File: config.mk
export PLATFORM = asap7
export DESIGN_NAME = mmio_bus
export DESIGN_NICKNAME = d
export VERILOG_FILES = /design/src/rtl/mmio_bus.sv
export SDC_FILE = /design/constraint.sdc
export NUM_CORES = 1
export LEC_CHECK = 0
export ABC_AREA = 1
export BUFFER_PORTS_ARGS = -buffer_cell BUFx2_ASAP7_75t_R
export CAP_MARGIN = 30
export CORE_MARGIN = 2
export CORE_UTILIZATION = 49
export CORNER = TC
export CTS_CLUSTER_SIZE = 12
export DETAILED_ROUTE_END_ITERATION = 10
export PLACE_DENSITY = 0.92
export SLEW_MARGIN = 40
export SYNTH_ARGS = -nofsm -noshare
export SYNTH_HDL_FRONTEND = slang
export SYNTH_SLANG_ARGS = --single-unit
File: constraint.sdc
# times in ps, capacitances in fF
create_clock -name clk -period 390 [get_ports clk]
set_clock_uncertainty 10 [all_clocks]
set_input_delay 58.5 -clock clk [delete_from_list [all_inputs] [get_ports clk]]
set_output_delay 58.5 -clock clk [all_outputs]
set_load 5 [all_outputs]
File: src/rtl/mmio_bus.sv
// mmio_bus: core data-port interconnect to RAM, peripheral slots and a sticky error status register
module mmio_bus #(
  parameter int          DATA_W      = 32,
  parameter int          RAM_BYTES   = 16384,
  parameter logic [31:0] PERIPH_BASE = 32'h0000_4000,
  parameter int          SLOT_BYTES  = 16,
  parameter int          NUM_PERIPH  = 4,
  parameter int          TIMEOUT     = 15,
  localparam int         OFF_W       = $clog2(SLOT_BYTES),
  localparam int         SW          = NUM_PERIPH > 1 ? $clog2(NUM_PERIPH) : 1
) (
  input  logic                         clk,
  input  logic                         rst,
  input  logic [31:0]                  cpu_addr,
  input  logic [DATA_W-1:0]            cpu_wdata,
  input  logic                         cpu_read,
  input  logic                         cpu_write,
  output logic [DATA_W-1:0]            cpu_rdata,
  output logic                         cpu_stall,
  output logic                         ram_read,
  output logic                         ram_write,
  output logic [DATA_W-1:0]            ram_wdata,
  input  logic [DATA_W-1:0]            ram_rdata,
  output logic [NUM_PERIPH-1:0]        per_sel,
  output logic                         per_read,
  output logic                         per_write,
  output logic [OFF_W-1:0]             per_offset,
  output logic [DATA_W-1:0]            per_wdata,
  input  logic [NUM_PERIPH*DATA_W-1:0] per_rdata,
  input  logic [NUM_PERIPH-1:0]        per_ready,
  output logic                         bus_err
);
  typedef enum logic [1:0] {IDLE, WAIT, DONE} state_t;
  localparam logic [31:0] PEND = PERIPH_BASE + 32'(NUM_PERIPH * SLOT_BYTES);
  state_t            state;
  logic [SW-1:0]     slot_q, slot_d;
  logic [OFF_W-1:0]  off_q;
  logic              dir_q;
  logic [DATA_W-1:0] wdata_q, rdata_q, status;
  logic [7:0]        cnt, count, cnt_base;
  logic              f_um, f_to, f_ill;
  logic              acc, idle, ram_hit, slot_hit, st_hit, um_hit;
  logic              um_err, to_now, ill_now, err_now, clr;

  assign acc      = cpu_read | cpu_write;
  assign idle     = state == IDLE;
  assign ram_hit  = cpu_addr < 32'(RAM_BYTES);
  assign slot_hit = !ram_hit && cpu_addr >= PERIPH_BASE && cpu_addr < PEND;
  assign st_hit   = !ram_hit && cpu_addr == PEND;
  assign um_hit   = !ram_hit && !slot_hit && !st_hit;
  assign slot_d   = SW'((cpu_addr - PERIPH_BASE) >> OFF_W);
  assign um_err   = idle && acc && um_hit;
  assign ill_now  = idle && slot_hit && cpu_read && cpu_write;
  assign clr      = idle && st_hit && cpu_write;
  assign to_now   = state == WAIT && !per_ready[slot_q] && cnt == 8'(TIMEOUT);
  assign err_now  = um_err | to_now;
  assign cnt_base = clr ? 8'd0 : count;
  assign status   = DATA_W'({count, 5'b0, f_ill, f_to, f_um});

  assign ram_write  = ram_hit && cpu_write;
  assign ram_read   = ram_hit && cpu_read && !cpu_write;
  assign ram_wdata  = cpu_wdata;
  assign cpu_rdata  = state == DONE ? rdata_q :
                      ram_hit ? ram_rdata :
                      (idle && st_hit) ? status : '0;
  assign cpu_stall  = rst && (state == WAIT || (idle && acc && slot_hit));
  assign per_sel    = state == WAIT ? NUM_PERIPH'(1) << slot_q : '0;
  assign per_read   = state == WAIT && !dir_q;
  assign per_write  = state == WAIT && dir_q;
  assign per_offset = off_q;
  assign per_wdata  = wdata_q;

  // Sticky error fields; a STATUS write clears them but a same-cycle error still lands
  always_ff @(posedge clk or negedge rst)
    if (!rst) begin
      f_um    <= 1'b0;
      f_to    <= 1'b0;
      f_ill   <= 1'b0;
      count   <= '0;
      bus_err <= 1'b0;
    end else begin
      f_um    <= (f_um & ~clr) | um_err;
      f_to    <= (f_to & ~clr) | to_now;
      f_ill   <= (f_ill & ~clr) | ill_now;
      count   <= (err_now && cnt_base != 8'hFF) ? cnt_base + 8'd1 : cnt_base;
      bus_err <= err_now;
    end

  // Peripheral handshake: latch the request, wait for ready or timeout, retire for one cycle
  always_ff @(posedge clk or negedge rst)
    if (!rst) begin
      state   <= IDLE;
      slot_q  <= '0;
      off_q   <= '0;
      dir_q   <= 1'b0;
      wdata_q <= '0;
      rdata_q <= '0;
      cnt     <= '0;
    end else begin
      case (state)
        IDLE: if (acc && slot_hit) begin
          slot_q  <= slot_d;
          off_q   <= cpu_addr[OFF_W-1:0];
          dir_q   <= cpu_write;
          wdata_q <= cpu_wdata;
          cnt     <= '0;
          state   <= WAIT;
        end
        WAIT: begin
          cnt <= cnt + 8'd1;
          if (per_ready[slot_q]) begin
            rdata_q <= dir_q ? '0 : per_rdata[int'(slot_q)*DATA_W +: DATA_W];
            state   <= DONE;
          end else if (to_now) begin
            rdata_q <= DATA_W'(32'hDEADBEEF);
            state   <= DONE;
          end
        end
        default: state <= IDLE;
      endcase
    end
endmodule

File: asap7_excerpts/config.mk
# Some lines of asap7/config.mk
# A value set with ?= is a default, which the design's own settings replace.
export DONT_USE_CELLS          = *x1p*_ASAP7* *xp*_ASAP7*
export DONT_USE_CELLS          += SDF* ICG*
export PLACE_DENSITY ?= 0.60
export MIN_ROUTING_LAYER       ?= M2
export MIN_CLK_ROUTING_LAYER   ?= M4
export MAX_ROUTING_LAYER       ?= M7
File: asap7_excerpts/tech.lef
# Some lines of asap7/lef/asap7_tech_1x_201209.lef
LAYER M2
  TYPE ROUTING ;
  DIRECTION HORIZONTAL ;
  WIDTH 0.018 ;
  PITCH 0.045 0.036 ;
END M2
LAYER M3
  TYPE ROUTING ;
  DIRECTION VERTICAL ;
  PITCH 0.036 ;
  WIDTH 0.018 ;
END M3
LAYER M4
  TYPE ROUTING ;
  DIRECTION HORIZONTAL ;
  PITCH 0.048 ;
  WIDTH 0.024 ;
END M4
LAYER M5
  TYPE ROUTING ;
  DIRECTION VERTICAL ;
  PITCH 0.048 ;
  WIDTH 0.024 ;
END M5
LAYER M6
  TYPE ROUTING ;
  DIRECTION HORIZONTAL ;
  PITCH 0.064 ;
  WIDTH 0.032 ;
END M6
LAYER M7
  TYPE ROUTING ;
  DIRECTION VERTICAL ;
  PITCH 0.064 ;
  WIDTH 0.032 ;
  TYPE ROUTING ;
  DIRECTION VERTICAL ;
END M7
# Some lines of asap7/lef/asap7sc7p5t_28_R_1x_220121a.lef
SITE asap7sc7p5t
  CLASS CORE ;
  SIZE 0.054 BY 0.270 ;
END asap7sc7p5t
File: asap7_excerpts/setRC.tcl
# Some lines of asap7/setRC.tcl
# Resistance in kohm and capacitance in fF, per um of wire. Final timing uses extracted values instead.
set_layer_rc -layer M2 -resistance 4.62311E-02 -capacitance 1.84542E-01
set_layer_rc -layer M3 -resistance 3.63251E-02 -capacitance 1.53955E-01
set_layer_rc -layer M4 -resistance 2.03083E-02 -capacitance 1.89434E-01
set_layer_rc -layer M5 -resistance 1.93005E-02 -capacitance 1.71593E-01
set_layer_rc -layer M6 -resistance 1.18619E-02 -capacitance 1.76146E-01
set_layer_rc -layer M7 -resistance 1.25311E-02 -capacitance 1.47030E-01
set_wire_rc -signal -resistance 3.23151E-02 -capacitance 1.73323E-01
set_wire_rc -clock -resistance 5.13971E-02 -capacitance 1.44549E-01
File: asap7_excerpts/cells.lib
/* An excerpt, not the whole library; the values are those that the flow read. It holds, for a
   selection of cell families, the type with the most instances after synthesis of the first run.
   Some cells of the worst setup path after layout of the first run are included. Delay tables are
   given for some arcs of that path. All files have the units and conditions of the first.
   Everything else is left out. */
/* asap7/lib/NLDM/asap7sc7p5t_AO_RVT_TT_nldm_211120.lib.gz */
library (asap7sc7p5t_AO_RVT_TT_nldm_211120) {
  delay_model : table_lookup;
  capacitive_load_unit (1,ff);
  leakage_power_unit : "1pW";
  time_unit : "1ps";
  voltage_unit : "1V";
  nom_temperature : 25;
  nom_voltage : 0.7;
  operating_conditions (PVT_0P7V_25C) {
    process : 1;
    temperature : 25;
    voltage : 0.7;
  }
  cell (AO21x1_ASAP7_75t_R) {
    area : 0.08748;
    leakage_power () {
      value : 121.333;
    }
    pin (Y) {
      direction : output;
      function : "(A1 * A2) + (B)";
    }
    pin (A1) {
      direction : input;
      capacitance : 0.556025;
    }
    pin (A2) {
      direction : input;
      capacitance : 0.57002;
    }
    pin (B) {
      direction : input;
      capacitance : 0.570737;
    }
  }
}
/* asap7/lib/NLDM/asap7sc7p5t_INVBUF_RVT_TT_nldm_220122.lib.gz */
library (asap7sc7p5t_INVBUF_RVT_TT_nldm_211120) {
  lu_table_template (delay_template_7x7_x1) {
    variable_1 : input_net_transition;
    variable_2 : total_output_net_capacitance;
  }
  cell (BUFx3_ASAP7_75t_R) {
    area : 0.08748;
    pin (Y) {
      direction : output;
      function : "A";
      timing () {
        related_pin : "A";
        timing_sense : positive_unate;
        timing_type : combinational;
        cell_fall (delay_template_7x7_x1) {
          index_1 ("5, 10, 20, 40, 80, 160, 320");
          index_2 ("1.44, 2.88, 5.76, 11.52, 23.04, 46.08, 92.16");
          values ( \
            "16.6395, 18.8667, 22.6254, 29.2754, 41.9648, 67.0208, 116.975", \
            "18.3329, 20.5664, 24.3236, 30.9962, 43.6936, 68.7655, 118.733", \
            "22.0225, 24.2364, 27.9728, 34.4761, 47.1618, 72.2073, 122.171", \
            "28.2286, 30.5576, 34.4179, 41.1153, 53.6814, 78.6843, 128.637", \
            "36.802, 39.3076, 43.3931, 50.3196, 63.009, 88.0221, 137.98", \
            "48.5232, 51.374, 55.7983, 62.9923, 75.8811, 100.929, 150.946", \
            "64.3952, 67.6884, 72.6856, 80.5673, 93.6845, 118.575, 168.232" \
          );
        }
      }
    }
    pin (A) {
      direction : input;
      capacitance : 0.62959;
    }
  }
  cell (INVx1_ASAP7_75t_R) {
    area : 0.04374;
    leakage_power () {
      value : 51.1588;
    }
    pin (Y) {
      direction : output;
      function : "!A";
    }
    pin (A) {
      direction : input;
      capacitance : 0.619928;
    }
  }
}
/* asap7/lib/NLDM/asap7sc7p5t_SEQ_RVT_TT_nldm_220123.lib */
library (asap7sc7p5t_SEQ_RVT_TT_nldm_220123) {
  lu_table_template (delay_template_7x7) {
    variable_1 : input_net_transition;
    variable_2 : total_output_net_capacitance;
  }
  cell (DFFASRHQNx1_ASAP7_75t_R) {
    area : 0.37908;
    leakage_power () {
      value : 288.555;
    }
    pin (QN) {
      direction : output;
      function : "IQN";
      timing () {
        related_pin : "CLK";
        timing_sense : non_unate;
        timing_type : rising_edge;
        cell_fall (delay_template_7x7) {
          index_1 ("5, 10, 20, 40, 80, 160, 320");
          index_2 ("0.72, 1.44, 2.88, 5.76, 11.52, 23.04, 46.08");
          values ( \
            "52.3163, 58.133, 67.2161, 80.6453, 102.26, 141.037, 216.121", \
            "54.0278, 59.8579, 68.9454, 82.3745, 103.994, 142.767, 217.848", \
            "57.3852, 63.2169, 72.3062, 85.7377, 107.359, 146.133, 221.215", \
            "63.0432, 68.8819, 77.9739, 91.4094, 113.046, 151.79, 226.828", \
            "71.2421, 77.1001, 86.1947, 99.6339, 121.274, 160.028, 235.072", \
            "82.509, 88.3227, 97.4044, 110.844, 132.466, 171.227, 246.26", \
            "97.6352, 103.419, 112.47, 125.896, 147.549, 186.348, 261.403" \
          );
        }
      }
    }
    pin (CLK) {
      direction : input;
      capacitance : 0.462899;
    }
    pin (D) {
      direction : input;
      capacitance : 0.561679;
    }
    pin (RESETN) {
      direction : input;
      capacitance : 0.73979;
    }
    pin (SETN) {
      direction : input;
      capacitance : 1.07945;
    }
    ff (IQN,IQNN) {
      clear : "!SETN";
      clocked_on : "CLK";
      next_state : "!D";
      preset : "!RESETN";
    }
  }
}
/* asap7/lib/NLDM/asap7sc7p5t_SIMPLE_RVT_TT_nldm_211120.lib.gz */
library (asap7sc7p5t_SIMPLE_RVT_TT_nldm_211120) {
  cell (NOR2x1_ASAP7_75t_R) {
    area : 0.08748;
    leakage_power () {
      value : 82.0628;
    }
    pin (Y) {
      direction : output;
      function : "(!A * !B)";
    }
    pin (A) {
      direction : input;
      capacitance : 1.00136;
    }
    pin (B) {
      direction : input;
      capacitance : 1.01718;
    }
  }
}
Word-level counts from Yosys, hierarchy flattened --
Index checks and enable logic that the tools add are counted.
Word-level totals: register bits 93, input port bits 232, output and inout port bits 110, logic and storage cells 91
Cells by class: add/sub/neg operators 3, $lt $le $gt $ge 4, equal/unequal tests 7, shifts and indexed selects 2, muxes and demuxes 17, bitwise logic cells 9, reduce and logical (&&, ||, !) cells 37
Operator list (count):
- 2-to-1 mux 32 bit | 5
- variable part select 128 x 8 -> 32 bit | 1
- less-than comparator 32 x 15 -> 1 bit (second input constant) | 2
- equality test 32 x 15 -> 1 bit (second input constant) | 1
- >= comparator 32 x 15 -> 1 bit (second input constant) | 1
- 2-to-1 mux 8 bit | 3
- logical AND 1 bit | 23
- adder 8 x 1 -> 8 bit (second input constant) | 2
- 2-to-1 mux 16 bit | 1
- one-hot mux 8 bit (2 select lines) | 1
- equality test 8 x 4 -> 1 bit (second input constant) | 1
- != test 8 bit (second input constant) | 1
- AND reduction 2 bit | 4
- logical NOT 1 bit | 6
- 2-to-1 mux 2 bit | 3
- subtractor 6 x 1 -> 6 bit (second input constant) | 1
- OR 1 bit | 5
- 2-to-1 mux 4 bit | 1
- one-hot mux 2 bit (2 select lines) | 1
- nonzero test 2 bit | 2
- left shift 1 x 2 -> 4 bit (first input constant) | 1
- AND 1 bit | 3
- less-than comparator 2 x 3 -> 1 bit (second input constant) | 1
- != test 3 x 2 -> 1 bit (second input constant) | 1
- 8 further kinds | 8

Longest topological paths before layout --
Gate-level depths: netlist of the first run.
depth after elaboration 11, gate-level depth with buffers 13, mapped depth without buffers 12

Worst setup path before layout of the first run --
No wires, ideal clock.
kind register to register, start point reg state[1], end point reg count[4], data arrival time 314.0 ps, setup slack 42.5 ps, stages on the path, launching flop included 12, buffers on the path 2, cells stage by stage DFFASRHQNx1 -> AND3x1 -> BUFx3 -> INVx2 -> NOR3x2 -> NOR2x2 -> NAND2x1 -> NOR2x1 -> AOI21x1 -> BUFx12f -> NOR2x2 -> AOI21x1
Between the ends: cells in the longest elaborated chain, start to end 7, elaborated cells on any way between the ends 14
Ends and longest elaborated chain:
- start, declared | RTL line 35 | state_t state;
- start signal, assigned | RTL line 92 | state <= IDLE;
- start signal, assigned | RTL line 107 | state <= WAIT;
- start signal, assigned | RTL line 113 | state <= DONE;
- parallel branches: the longest is 6 deep, another holds adder 8 x 1 -> 8 bit
- 2-to-1 mux 8 bit (*) | RTL line 85 | count <= (err_now && cnt_base != 8'hFF) ? cnt_base + 8'd1 : cnt_base;
- end signal, assigned | RTL line 85
- end, declared | RTL line 40 | logic [7:0] cnt, count, cnt_base;
Mark *: on every way between the ends. A chain may end at the register's enable or synchronous reset.

Final worst setup path of the first run --
start point reg state[1], end point out cpu_rdata[24]
Between the ends: cells in the longest elaborated chain, start to end 2
Ends and longest elaborated chain:
- equality test 2 bit | RTL line 63 | assign cpu_rdata = state == DONE ? rdata_q :
- 2-to-1 mux 32 bit | RTL line 63
- end, declared | RTL line 18 | output logic [DATA_W-1:0] cpu_rdata,
No other way between the ends.

The excerpt's cells in the synthesized netlist of the first run --
Instances and area:
- INVx1 | count 107, area 4.680 um^2
- DFFASRHQNx1 | count 93, area 35.254 um^2
- AO21x1 | count 84, area 7.348 um^2
- NOR2x1 | count 75, area 6.561 um^2
- BUFx3 | count 2, area 0.175 um^2
- other types (29) | count 343, area 37.558 um^2
- total | count 704, area 91.577 um^2

Slew, load and delay along the final worst setup path of the first run --
With extracted wires. A load is pins plus wire; the timer also models wire resistance, so a delay can differ from the table's value at that load.
Launch: kind register to output, launch clock arrival 64.2 ps
Arc by arc:
- DFFASRHQNx1 | pins CLK->QN, edge in and out rise->fall, input wire delay 0.0 ps, input slew 26.4 ps, fanout 2, output load 1.83 fF, cell delay 67.4 ps, output arrival 131.6 ps
- BUFx3 | pins A->Y, edge in and out fall->fall, input wire delay 0.2 ps, input slew 31.2 ps, fanout 6, output load 4.64 fF, cell delay 29.9 ps, output arrival 161.8 ps
- NOR2x1 | pins A->Y, edge in and out fall->rise, input wire delay 0.3 ps, input slew 16.3 ps, fanout 2, output load 1.91 fF, cell delay 17.5 ps, output arrival 179.5 ps
- INVx1 | pins A->Y, edge in and out rise->fall, input wire delay 0.1 ps, input slew 22.6 ps, fanout 1, output load 1.22 fF, cell delay 12.9 ps, output arrival 192.5 ps
- BUFx6f | pins A->Y, edge in and out fall->fall, input wire delay 0.0 ps, input slew 13.8 ps, fanout 32, output load 24.26 fF, cell delay 29.4 ps, output arrival 221.9 ps
- AND3x1 | pins C->Y, edge in and out fall->fall, input wire delay 7.0 ps, input slew 41.3 ps, fanout 1, output load 0.65 fF, cell delay 25.9 ps, output arrival 254.8 ps
- AO21x1 | pins B->Y, edge in and out fall->fall, input wire delay 0.1 ps, input slew 9.5 ps, fanout 1, output load 1.31 fF, cell delay 24.3 ps, output arrival 279.2 ps
- BUFx2 | pins A->Y, edge in and out fall->fall, input wire delay 0.2 ps, input slew 14.2 ps, fanout 1, output load 5.66 fF, cell delay 29.1 ps, output arrival 308.6 ps
At the end point: data arrival time 309.7 ps, required time 321.5 ps, setup slack 11.8 ps

==> summary.md, run 1 <==
| Metric | Value |
|---|---|
| Wire length per cell | `2.38 um` |
| DRT antenna net count | `0` |
| CTS tree | `built` |
| Synth warnings | `1` |
| Full die area | `312 um^2` |
| Period utilisation layout | `0.970` |
| Most frequent cells in the layout | `BUFx2 (379), INVx1 (106), DFFASRHQNx1 (93), TIEHIx1 (93), AO21x1 (84)` |
| WP buf/inv | `4` |
| Htree depth | `3` |
| Pin count of the biggest net entering global routing | `94` |
| Congestion Overflow GR | `0` |
| Chip height | `between 15 and 20 um` |
| # rows | `50` |
| CP Max Fanout | `32` |
| CP Cell Sequence | `BUFx3, NOR2x1, INVx1, BUFx6f, AND3x1, AO21x1, BUFx2` |
| Worst skew pair latency | `about 65 ps` |
| Reg-to-reg slack, setup | `about 26 ps` |
| Seq pwr share | `0.404` |
| Seq cells post-synth | `93` |
| P_sw | `between 200 and 250 uW` |
| Clock share of power | `0.259` |
| Comb pwr share | `0.338` |
| Layout Nets | `about 1,400` |
| Sequential-to-total area share from yosys stat | `0.385` |
| First-pass GRT wire length | `between 4 and 5 mm` |
| Setup Viol. Count Final | `0` |
| Max Slew Vio Count | `0` |
| PD cells | `roughly 5100 nW/um^2` |
| Share of layout cells above drive strength 1 | `0.459` |
| Slowest CP cell | `DFFASRHQNx1` |
| Longest Clk Path Bufs | `2` |
| CP arrival | `a little over 300 ps` |
| Post-placement cell count | `roughly 1,200` |
| Worst-Margin Slew | `~130 ps` |
| Commonest non-fill, non-tap cell in the layout | `BUFx2` |
| Slew Limit Headroom | `0.588` |
| Family with the most delay on the worst path | `buffers and inverters` |
| Reg2Reg Depth | `10` |
| Status | `finished clean` |
| Total Routing Usage GR | `0.108` |
| Endpoint, Worst Hold | `per_offset[2]` |
| Critical Path Max Stage Delay | `between 60 and 70 ps` |
| CP endpoint kind | `primary output` |
| Vias per cell | `a little under 7` |
| Switching Fraction | `0.342` |
| Cell Area, Synth | `~92 um^2` |
| Initial DRC count | `approximately 190` |
| Gpl congestion | `a little under 0.6` |
| Leak | `around 0.11 uW` |
| Internal | `roughly 420 uW` |
| Synth-to-Final Area Change | `37.8%` |
| Clk slew on worst S/H paths | `~27 ps` |
| Number of global-route vias before repair | `a little under 8,000` |
| CTS Buf Count | `9` |
| Hold_sp | `cpu_addr[2]` |
| Post-synthesis cell count | `~700` |
| IO Port Bufs | `approximately 340` |
| Max cap viols | `0` |
| Worst Path Required | `322 ps` |
| Worst R2R End | `count[7]` |
| Post-DP HPWL | `~2.3 mm` |
| # IOs | `342` |
| Final Hold Fails | `0` |
| Clock period minus worst slack | `between 300 and 400 ps` |
| Hold Crit Depth | `2` |
| CP Launch Point | `state[1]` |
| Yosys cell types | `34` |
| Fillers | `roughly 950` |
| Clk root buf | `BUFx4` |
| Worst hold-check path type | `in -> reg` |
| Post-route DRC | `0` |
| Avg Cell Area, Syn | `0.130 um^2` |
| Setup CP Type | `reg -> out` |
| Peak VDD IR | `roughly 0.0022 V` |
| Core area | `184 um^2` |
| Die width | `17.7 um` |
| DRT Wirelength | `~3.0 mm` |
| WHS | `around 5.7 ps` |
| Fin cells | `roughly 1,200` |
| Total number of vias | `between 8,000 and 9,000` |
| Max Freq | `2.64 GHz` |
| # diodes | `0` |
| Clock sinks | `93` |
| RR Startpoint | `slot_q[0]` |
| DR pass1 iterations | `4` |
| Initial cell density of the core | `0.498` |
| Final setup TNS | `0 ps` |
| CP startpoint kind | `flop` |
==> per-stage QoR <==
step                instance area (um^2)  total power (uW)  setup WS [ps]  utilization
floorplan                           95.6               406           42.5            -
global placement                     120               467           13.4        0.653
detailed placement                   120               470         -0.475        0.653
CTS                                  123               633         -0.230        0.669
global route                         126               659         -0.628        0.687
finish                               126               640           11.8        0.687
==> cell families after synthesis <==
logic type,after synthesis,share of synthesized area
AND/OR/NAND/NOR,171,0.180
AO/OA/AOI/OAI,246,0.307
buffers and inverters,186,0.116
XOR/XNOR,7,0.0123
flip-flops,93,0.385
other,1,0.000478
==> area by class of cell <==
cell class,instances,area (um^2),area share
timing repair buffer,410,31.5,0.249
clock buffer,13,1.52,0.0120
clock inverter,3,0.219,0.00173
tie,93,4.07,0.0322
sequential,93,35.3,0.279
multi-input combinational,424,45.8,0.363
inverter,111,4.94,0.0392
tap,100,2.92,0.0231
==> worst max path at each step <==
stage	slack [ps]	to	cells after the start
3_3_place_gp	13	count[3]	13
3_5_place_dp	-0.5	count[3]	13
5_1_grt	-0.6	cpu_rdata[24]	7
4_1_cts	-0.2	cpu_rdata[1]	7
6_report	12	cpu_rdata[24]	7
2_1_floorplan	43	count[4]	11
==> synthesized netlist by cell type, drive strengths merged <==
cell type / instances / area share
AOI21: 16 / 0.020
BUF: 75 / 0.062
XNOR2: 3 / 0.0053
AO22: 59 / 0.085
OR2: 2 / 0.0022
OAI21: 9 / 0.011
AND4: 2 / 0.0022
AOI211: 1 / 0.0019
NAND3: 1 / 0.0018
AND3: 33 / 0.032
NOR3: 6 / 0.012
NOR2: 84 / 0.086
OA21: 34 / 0.038
AOI22: 1 / 0.0016
NAND2: 22 / 0.024
AND2: 12 / 0.011
TIEHI: 1 / 0.00048
AO32: 10 / 0.013
XOR2: 4 / 0.0070
OR3: 8 / 0.0076
INV: 111 / 0.054
DFFASRHQN: 93 / 0.38
AO21: 84 / 0.080
AND5: 1 / 0.0013
AOI221: 8 / 0.018
OA22: 24 / 0.038
==> power groups by stage <==
stage | clock network, uW | logic, uW | registers [uW]
6_report | 165 | 216 | 258
3_5_place_dp | 0 | 204 | 266
2_1_floorplan | 0 | 142 | 264
4_1_cts | 167 | 208 | 258
3_3_place_gp | 0 | 201 | 266
5_1_grt | 176 | 224 | 259
==> what timing repair did <==
action / 4_1_cts / 5_1_grt
hold buffers: 14 / 25
pin swaps: 0 / 1
hold endpoints to repair: 14 / 25
setup buffers: 1 / 4
gates resized for setup: 6 / 6
setup endpoints to repair: 31 / 29
==> per-layer routing <==
layer	global-route usage	part of all wire	wire length [um]	up-vias
M7	0	0	0	-
M6	0	0	0	0
M5	0.0650	0.095	283	2
M4	0.0678	0.17	508	245
M3	0.192	0.43	1270	791
M2	0.215	0.31	912	4346
M1	-	-	-	3132
==> sequential cells by signal, indices dropped and copies added, names as in the netlist <==
name        count
bus_err         1
cnt             8
count           8
dir_q           1
f_ill           1
f_to            1
f_um            1
per_offset      4
per_wdata      32
rdata_q        32
slot_q          2
state           2
Power figures use the tool's default switching activity.
==> run 2: changes to the inputs <==
--- a/config.mk
+++ b/config.mk
@@ -10,4 +10,6 @@
 export CAP_MARGIN = 30
+export CELL_PAD_IN_SITES_DETAIL_PLACEMENT = 0
+export CELL_PAD_IN_SITES_GLOBAL_PLACEMENT = 1
 export CORE_MARGIN = 2
-export CORE_UTILIZATION = 49
+export CORE_UTILIZATION = 36
 export CORNER = TC
@@ -15,3 +17,3 @@
 export DETAILED_ROUTE_END_ITERATION = 10
-export PLACE_DENSITY = 0.92
+export PLACE_DENSITY = 0.91
 export SLEW_MARGIN = 40
==> constraint.sdc (replaced) <==
# times in ps, capacitances in fF
create_clock -name clk -period 390 [get_ports clk]
set_clock_uncertainty 10 [all_clocks]
set_input_delay 39 -clock clk [delete_from_list [all_inputs] [get_ports clk]]
set_output_delay 39 -clock clk [all_outputs]
set_load 5 [all_outputs]
==> run 2 against run 1 <==
  * Non-clock buffer count is 47 higher
  * Setup slack improved by 1.3 ps
  * Via count up 0.43%
  * Core utilization down 16 points
  * Critical path depth is 1 lower
  * Sequential power about the same
  * Power grew 1.9%
  * Final area rose by 2.9%
  * Critical path type unchanged
==> summary.md, run 2 (synthesized netlist as in run 1, its figures left out) <==
| Metric | Value |
|---|---|
| Reg2Reg Depth | `9` |
| IO Port Bufs | `between 300 and 400` |
| Full die area | `between 300 and 400 um^2` |
| Slew Limit Headroom | `0.583` |
| Multi-input gate area | `roughly 46 um^2` |
| Fillers | `1,298` |
| Longest Clk Path Bufs | `2` |
| Initial DRC count | `~130` |
| WL M2 | `around 1.0 mm` |
| Max cap viols | `0` |
| Final Hold Fails | `0` |
| Pin count of the biggest net entering global routing | `between 60 and 70` |
| Worst hold-check path type | `in -> reg` |
| DR pass1 iterations | `4` |
| CP Launch Point | `state[0]` |
| Max Freq | `between 2 and 3 GHz` |
| Pre-CTS WS | `about 25 ps` |
| CTS tree | `built` |
| # rows | `between 50 and 60` |
| PnR worst setup slack | `roughly 13 ps` |
| Slowest CP cell | `DFFASRHQNx1` |
| DRT antenna net count | `0` |
| Period utilisation layout | `0.966` |
| Wire length per cell | `roughly 2.4 um` |
| Worst skew pair latency | `about 66 ps` |
| # diodes | `0` |
| Initial cell density of the core | `0.368` |
| DRT Wirelength | `a little over 3 mm` |
| Gpl congestion | `approximately 0.57` |
| Peak VDD IR | `0.00249 V` |
| # IOs | `342` |
| Clock period minus worst slack | `about 380 ps` |
| Most frequent cells in the layout | `BUFx2 (434), INVx1 (106), DFFASRHQNx1 (93), TIEHIx1 (93), AO21x1 (84)` |
| Post-route DRC | `0` |
| CP arrival | `around 330 ps` |
| Setup CP Type | `reg -> out` |
| Status | `finished clean` |
| CP endpoint | `cpu_stall` |
| Number of global-route vias before repair | `7,994` |
| Post-placement cell count | `approximately 1,200` |
| Core Util, Final | `0.522` |
| Die width | `19.9 um` |
| M4 WL post-DR | `541 um` |
| Worst Path Required | `approximately 340 ps` |
| Register area | `~35 um^2` |
| CP Max Fanout | `6` |
| Clk slew on worst S/H paths | `roughly 28 ps` |
| Setup Viol. Count Final | `0` |
| CTS Buf Count | `9` |
| Core area | `249 um^2` |
| Total number of vias | `about 8,600` |
| Congestion Overflow GR | `0` |
| Fin cells | `about 1,300` |
| Leak | `about 0.11 uW` |
| Total Routing Usage GR | `0.0895` |
| Share of layout cells above drive strength 1 | `0.480` |
| Htree depth | `3` |
| Reg-to-reg slack, setup | `about 52 ps` |
| Commonest non-fill, non-tap cell in the layout | `BUFx2` |
| Worst R2R End | `rdata_q[7]` |
| Layout Nets | `1,421` |
| Unrepaired setup endpoints after global routing | `false` |
| Max Slew Vio Count | `0` |
| Clock sinks | `93` |
| CP endpoint kind | `primary output` |
| Synth-to-Final Area Change | `41.8%` |
| PD cells | `about 5000 nW/um^2` |
| Critical Path Max Stage Delay | `between 70 and 80 ps` |
| RR Startpoint | `slot_q[0]` |
| Worst-Margin Slew | `~130 ps` |
| Vias per cell | `approximately 6.5` |
| Chip height | `roughly 20 um` |
| M3 WL | `roughly 1.2 mm` |
| CP Cell Sequence | `BUFx3, AND2x2, AO21x1, AND3x2, OA21x2, BUFx2` |
| Post-DP HPWL | `roughly 2.4 mm` |
| Final setup TNS | `0 ps` |
| CP startpoint kind | `flop` |
| First-pass GRT wire length | `4.49 mm` |
| Clk root buf | `BUFx4` |
## run 2: cell count changes in the layout (fill, tap and decap cells not counted), moves of 2 or more
cell / change
INVx3: -2
BUFx2: +55
BUFx3: -9
BUFx12f: +2
BUFx4f: +2
## run 2: repair_timing
item	in CTS	in global routing
setup buffers	2	0
endpoints found under the setup margin	29	29
resized for setup	1	6
hold buffers	90	3
endpoints found under the hold margin	47	16
## run 2: worst max-delay path, delay by kind of cell (launching register included)
family	cells	cell delay, ps
compound gates	2	59
buf+inv	2	56
flops	1	73
simple gates	2	71
## run 2: where the power goes
group | total (uW) | switching (uW) | internal (uW)
logic | 217 | 111 | 105
registers | 258 | 13.5 | 244
clock network | 177 | 94.2 | 82.7
## run 2: metrics by stage
step / hold WS (ps) / power [uW] / area (um^2)
after detailed placement: 46.8 / 465 / 120
after global routing: 1.42 / 674 / 130
after global placement: 45.9 / 463 / 120
after CTS: 0.353 / 653 / 129
after floorplan: 7.84 / 406 / 95.6
final: 3.27 / 652 / 130
## run 2: layer usage
layer	GRT usage	up-vias	part of all wire
M7	0	-	0
M6	0	0	0
M5	0.0450	0	0.096
M4	0.0545	197	0.17
M3	0.155	732	0.40
M2	0.191	4398	0.33
M1	-	3226	-
## run 2: how the worst min path moves through the flow
stage                     slack [ps]           from  cells past startpoint       endpoint
final                              3  per_rdata[40]                      4     rdata_q[8]
after global routing               1  per_rdata[46]                      4    rdata_q[14]
after CTS                        0.4    cpu_addr[2]                      3  per_offset[2]
after detailed placement          47    rdata_q[29]                      1    rdata_q[29]
after global placement            46    rdata_q[29]                      1    rdata_q[29]
after floorplan                    8            rst                      0        bus_err
## run 2: layout make-up
class                           instances  share of cell area
Multi-Input combinational cell        424               0.352
Sequential cell                        93               0.271
Timing Repair Buffer                  457               0.267
Inverter                              111              0.0381
Tie cell                               93              0.0313
Tap cell                              116              0.0260
Clock buffer                           14              0.0132
Clock inverter                          2             0.00123
